==> config.mk <==
export PLATFORM = ihp-sg13g2
export DESIGN_NAME = ram_read_mux
export DESIGN_NICKNAME = d
export VERILOG_FILES = /design/src/rtl/ram_read_mux.sv
export SDC_FILE = /design/constraint.sdc
export NUM_CORES = 1
export LEC_CHECK = 0
export ABC_AREA = 0
export BUFFER_PORTS_ARGS = -buffer_cell sg13g2_buf_2
export CORE_UTILIZATION = 43
export CTS_BUF_LIST = sg13g2_buf_4
export DETAILED_ROUTE_END_ITERATION = 7
export GPL_TIMING_DRIVEN = 0
export PLACE_DENSITY = 0.83
export SLEW_MARGIN = 0
export SYNTH_ARGS = -nofsm -noshare
export SYNTH_HDL_FRONTEND = slang
export SYNTH_SLANG_ARGS = --single-unit
==> constraint.sdc <==
create_clock -name clk -period 1.1 [get_ports clk]
set_input_delay 0.055 -clock clk [delete_from_list [all_inputs] [get_ports clk]]
set_output_delay 0.055 -clock clk [all_outputs]
set_load 0.01 [all_outputs]
==> src/rtl/ram_read_mux.sv <==
// Multi-bank RAM read-data selector: tracks each read strobe through a
// configurable bank latency and returns the selected word with a valid pulse.
module ram_read_mux #(
  parameter int DATA_W    = 8,
  parameter int NUM_BANKS = 4,
  parameter int SEL_W     = 2,
  parameter int READ_LAT  = 1,
  parameter int HOLD_LAST = 0
) (
  input  logic                          clk,
  input  logic                          rst_n,
  input  logic                          read_strobe_i,
  input  logic [SEL_W-1:0]              ram_sel_i,
  input  logic [NUM_BANKS*DATA_W-1:0]   bank_data_i,
  output logic [DATA_W-1:0]             data_in_o,
  output logic                          data_valid_o,
  output logic                          sel_err_o,
  output logic                          busy_o,
  output logic [15:0]                   rd_count_o
);

  localparam logic [SEL_W:0] NumBanksL = (SEL_W+1)'(NUM_BANKS);

  if (NUM_BANKS > (1 << SEL_W)) begin : g_chk_sel
    $error("ram_read_mux: NUM_BANKS does not fit in SEL_W select bits");
  end
  if (READ_LAT < 0 || READ_LAT > 4) begin : g_chk_lat
    $error("ram_read_mux: READ_LAT must lie in 0..4");
  end

  logic             retValid;
  logic [SEL_W-1:0] retSel;
  logic             pipeBusy;

  // With zero latency the request bypasses the pipeline and returns on the strobe edge.
  if (READ_LAT == 0) begin : g_nolat
    assign retValid = read_strobe_i;
    assign retSel   = ram_sel_i;
    assign pipeBusy = 1'b0;
  end else begin : g_pipe
    logic [READ_LAT-1:0] valid_q, valid_d;
    logic [SEL_W-1:0]    sel_q [READ_LAT];
    logic [SEL_W-1:0]    sel_d [READ_LAT];

    always_comb begin
      valid_d[0] = read_strobe_i;
      sel_d[0]   = ram_sel_i;
      for (int k = 1; k < READ_LAT; k++) begin
        valid_d[k] = valid_q[k-1];
        sel_d[k]   = sel_q[k-1];
      end
    end

    always_ff @(posedge clk or negedge rst_n) begin
      if (!rst_n) begin
        valid_q <= '0;
        for (int k = 0; k < READ_LAT; k++) sel_q[k] <= '0;
      end else begin
        valid_q <= valid_d;
        for (int k = 0; k < READ_LAT; k++) sel_q[k] <= sel_d[k];
      end
    end

    assign retValid = valid_q[READ_LAT-1];
    assign retSel   = sel_q[READ_LAT-1];
    assign pipeBusy = |valid_q;
  end

  logic [DATA_W-1:0] bankWord;
  logic              selOutOfRange;

  always_comb begin
    bankWord = '0;
    for (int k = 0; k < NUM_BANKS; k++) begin
      if (retSel == SEL_W'(k)) bankWord = bank_data_i[k*DATA_W +: DATA_W];
    end
  end

  assign selOutOfRange = ({1'b0, retSel} >= NumBanksL);

  logic [DATA_W-1:0] data_q, data_d;
  logic              valid_q, valid_d;
  logic              err_q, err_d;
  logic [15:0]       count_q, count_d;

  always_comb begin
    data_d  = (HOLD_LAST != 0) ? data_q : '0;
    valid_d = 1'b0;
    err_d   = 1'b0;
    count_d = count_q;
    if (retValid) begin
      valid_d = 1'b1;
      err_d   = selOutOfRange;
      data_d  = selOutOfRange ? '0 : bankWord;
      count_d = count_q + 16'd1;
    end
  end

  always_ff @(posedge clk or negedge rst_n) begin
    if (!rst_n) begin
      data_q  <= '0;
      valid_q <= 1'b0;
      err_q   <= 1'b0;
      count_q <= '0;
    end else begin
      data_q  <= data_d;
      valid_q <= valid_d;
      err_q   <= err_d;
      count_q <= count_d;
    end
  end

  assign data_in_o    = data_q;
  assign data_valid_o = valid_q;
  assign sel_err_o    = err_q;
  assign rd_count_o   = count_q;
  assign busy_o       = read_strobe_i | pipeBusy;

endmodule

==> results.yml <==
pwr:
  power.share.combinational_pct: 15.6
  seq_power_share_pct: 69.5
  cell_internal_pwr_w: 0.00196
  switching_share_of_total_power_pct: 18.5
  clkPwrFrac_pct: 15.0
  static-leakage-power_nw: 137
  switching_power_w: 0.000446
  pwr_density_cell_nw_per_um2: 805
  vdd.ir_drop.worst_uv: 8990
critical_path:
  critPathLaunchType: "flip-flop"
  crit_type: "flip-flop to flip-flop"
  worst-endpoint-arrival_ns: 1.11
  end_kind: "flip-flop"
  worst-r2r-cell-count: 5
  required_ns: 1.18
  crit_fanout: 5
layout:
  antenna_cells_inserted: 0
  fillerInstances: 251
  syn2layout_area_growth_pct: 34.5
  final_layout_size_suffix_gt1_share_pct: 44.6
  utilization_pct: 61.3
  nets: 205
sta:
  timing_worst_slew_pin_value_ns: 0.236
  final_cycle_utilization_of_the_critical_path_pct: 93.6
  pins_over_their_fanout_limit: 0
  grt_setup_unrepaired: "yes"
  timing.final.hold_violations: 0
  setup-tns-final_ns: 0
  timing.clock.skew_ns: 0.00338
  post-route-min-period_ns: 1.03
  clock.fmax_mhz: 971
  final-setup-viol-count: 0
  worst_slack_ns: 0.0701
  final_max_slew_viol_count: 0
  max_slew_margin_pct: 90.6
synth:
  avg_synthesized_cell_area_sq_um: 25.5
  ys_seq_elements: 28
  ys_top_cells_by_count: "sg13g2_dfrbpq_1 (28), sg13g2_xnor2_1 (12), sg13g2_and2_1 (8), sg13g2_mux4_1 (8), sg13g2_nand3_1 (6)"
  netlist_top_cells_area: "sg13g2_dfrbpq_1 (62%), sg13g2_mux4_1 (14%), sg13g2_xnor2_1 (7.8%)"
  syn-num-nets: 124
  synth_cells: 87
  synth.most_common_cell: "sg13g2_dfrbpq_1"
  synth_flop_cell: "sg13g2_dfrbpq_1"
  ys_types: 17
  fraction_of_post_synthesis_cell_area_in_the_top_cell_type_by_area_pct: 61.8
  synth_warnings: 1
  synth_area_sq_um: 2220
  netlist.top_cell.by_area: "sg13g2_dfrbpq_1"
  synth-seq-area-share_pct: 61.8
global_routing:
  global_route.usage.total_pct: 5.79
  grt-ovfl-total: 0
  grt_first_pass_wirelength_um: 6980
  first_global_vias: 1007
  maximum_number_of_pins_on_one_net_before_global_route_repair: 9
  grt_antenna_before_repair: 0
clock_tree:
  worstSkewPairLatency_ns: 0.19
  cts.path.max_buffers: 2
  cts_htree_levels: 2
  cts-buffers-inserted: 5
  tritoncts: "done"
  clkSinkCount: 28
  path_clk_slew_ns: 0.05
  cts-root-buf: "sg13g2_buf_4"
detailed_routing:
  drt_first_iter_violations: 25
  drc: 0
  firstDrtPassIters: 4
  ant_nets: 0
  route.detailed.wl_per_inst_um: 27.1
  detailed_route_wire_length_um: 4510
  vias_per_cell: 5.25
  total_number_of_vias: 872
floorplanning:
  die_width_um: 107
  start_util_pct: 45.6
  tap_cells: 0
  fp.dieArea_sq_um: 11400
  core_area_sq_um: 4870
  io_pins: 64
  fp.dieH_um: 107
  placement_rows: 18
run_status:
  outcome: "complete, no violations"
hold_path:
  min_path_cells: 3
  hold_path.class: "input port to flip-flop"
placed_design:
  dp_slack_ns: -0.0863
  numPortBuffers: 62
  detailedPlacementHpwl_um: 3700
  final_gp_congestion: 0.609
run:
  cap_viol_max_count: 0
-- state kept, by name, indices dropped and copies added, names as in the netlist --
name	cells
data_valid_o	1
data_in_o	8
g_pipe.valid_q	1
rd_count_o	16
g_pipe.sel_q	2
-- power groups by stage --
stage | logic (W) | clock network, W | registers (W)
final | 0.000375 | 0.000360 | 0.00167
after global routing | 0.000411 | 0.000407 | 0.00169
after CTS | 0.000377 | 0.000375 | 0.00166
after detailed placement | 0.000362 | 0 | 0.00168
after global placement | 0.000347 | 0 | 0.00167
after floorplan | 0.000140 | 0 | 0.00169
-- routing by layer --
| layer | wire length (um) | GRT usage [%] | vias up |
|---|---|---|---|
| Metal5 | 0 | 0 | - |
| Metal2 | 2280 | 13.5 | 373 |
| Metal3 | 2180 | 10.0 | 6 |
| Metal4 | 47 | 0 | 0 |
| Metal1 | - | - | 493 |
-- worst max-delay path, stage by stage, from the launching register on --
cell             delay (ns)
sg13g2_dfrbpq_1        0.22
sg13g2_nand4_1         0.13
sg13g2_buf_4           0.12
sg13g2_nor4_1          0.22
sg13g2_nand2_1         0.12
sg13g2_xnor2_1         0.10
-- through the flow --
step           hold WS [ns]  std cells  cell area, sq um  total power, W
3_5_place_dp          0.150        155              2830         0.00204
5_1_grt               0.165        166              2980         0.00251
6_report              0.187        166              2980         0.00240
3_3_place_gp          0.147        149              2780         0.00201
4_1_cts               0.178        165              2970         0.00242
2_1_floorplan        0.0872         87              2220         0.00183
-- layout by cell type (no fill, tap or decap) --
master                 n
sg13g2_nor3_1          1
sg13g2_buf_2          64
sg13g2_or2_1           1
sg13g2_dfrbpq_1       26
sg13g2_nor4_2          1
sg13g2_nand3_1         6
sg13g2_buf_4           6
sg13g2_nor2_2          1
sg13g2_xor2_1          4
sg13g2_dfrbpq_2        2
sg13g2_buf_1          10
sg13g2_nand2_1         5
sg13g2_and2_1          8
sg13g2_tielo           1
sg13g2_nor4_1          1
sg13g2_mux4_1          8
sg13g2_nor2_1          1
sg13g2_inv_1           2
sg13g2_dlygate4sd3_1   3
sg13g2_xnor2_1        12
sg13g2_nand4_1         3
-- path summary, 6_finish.rpt --
kind                           startpoint              to  slack, ns
hold / removal             bank_data_i[2]    data_in_o[2]       0.19
setup reg to reg            rd_count_o[1]  rd_count_o[12]       0.07
max in group asynchronous           rst_n  rd_count_o[14]       0.67
hold reg to reg            g_pipe.valid_q    data_valid_o       0.25
min in group asynchronous           rst_n    data_in_o[3]       0.30
setup / recovery            rd_count_o[1]  rd_count_o[12]       0.07
-- final cells by class --
cell class / instances / area [sq um] / area share, %
Clock buffer: 5 / 72.6 / 2.43
Tie cell: 1 / 7.26 / 0.243
Buffer: 4 / 30.8 / 1.03
Multi-Input combinational cell: 52 / 802 / 26.9
Timing Repair Buffer: 74 / 686 / 23.0
Inverter: 2 / 10.9 / 0.365
Sequential cell: 28 / 1380 / 46.1
-- cell families after synthesis --
group / share of synthesized area (%)
simple gates: 11.8
mux: 13.7
xor+xnor: 10.5
buf+inv: 1.88
other cells: 0.327
flops: 61.8
-- repair_timing --
action,in CTS,in global routing
gates cloned,0,0
resized for setup,0,3
setup endpoints to repair,8,5
setup buffers,2,1
pin swaps,0,3
hold endpoints to repair,3,0
hold buffers,3,0
Power figures use the tool's default switching activity.
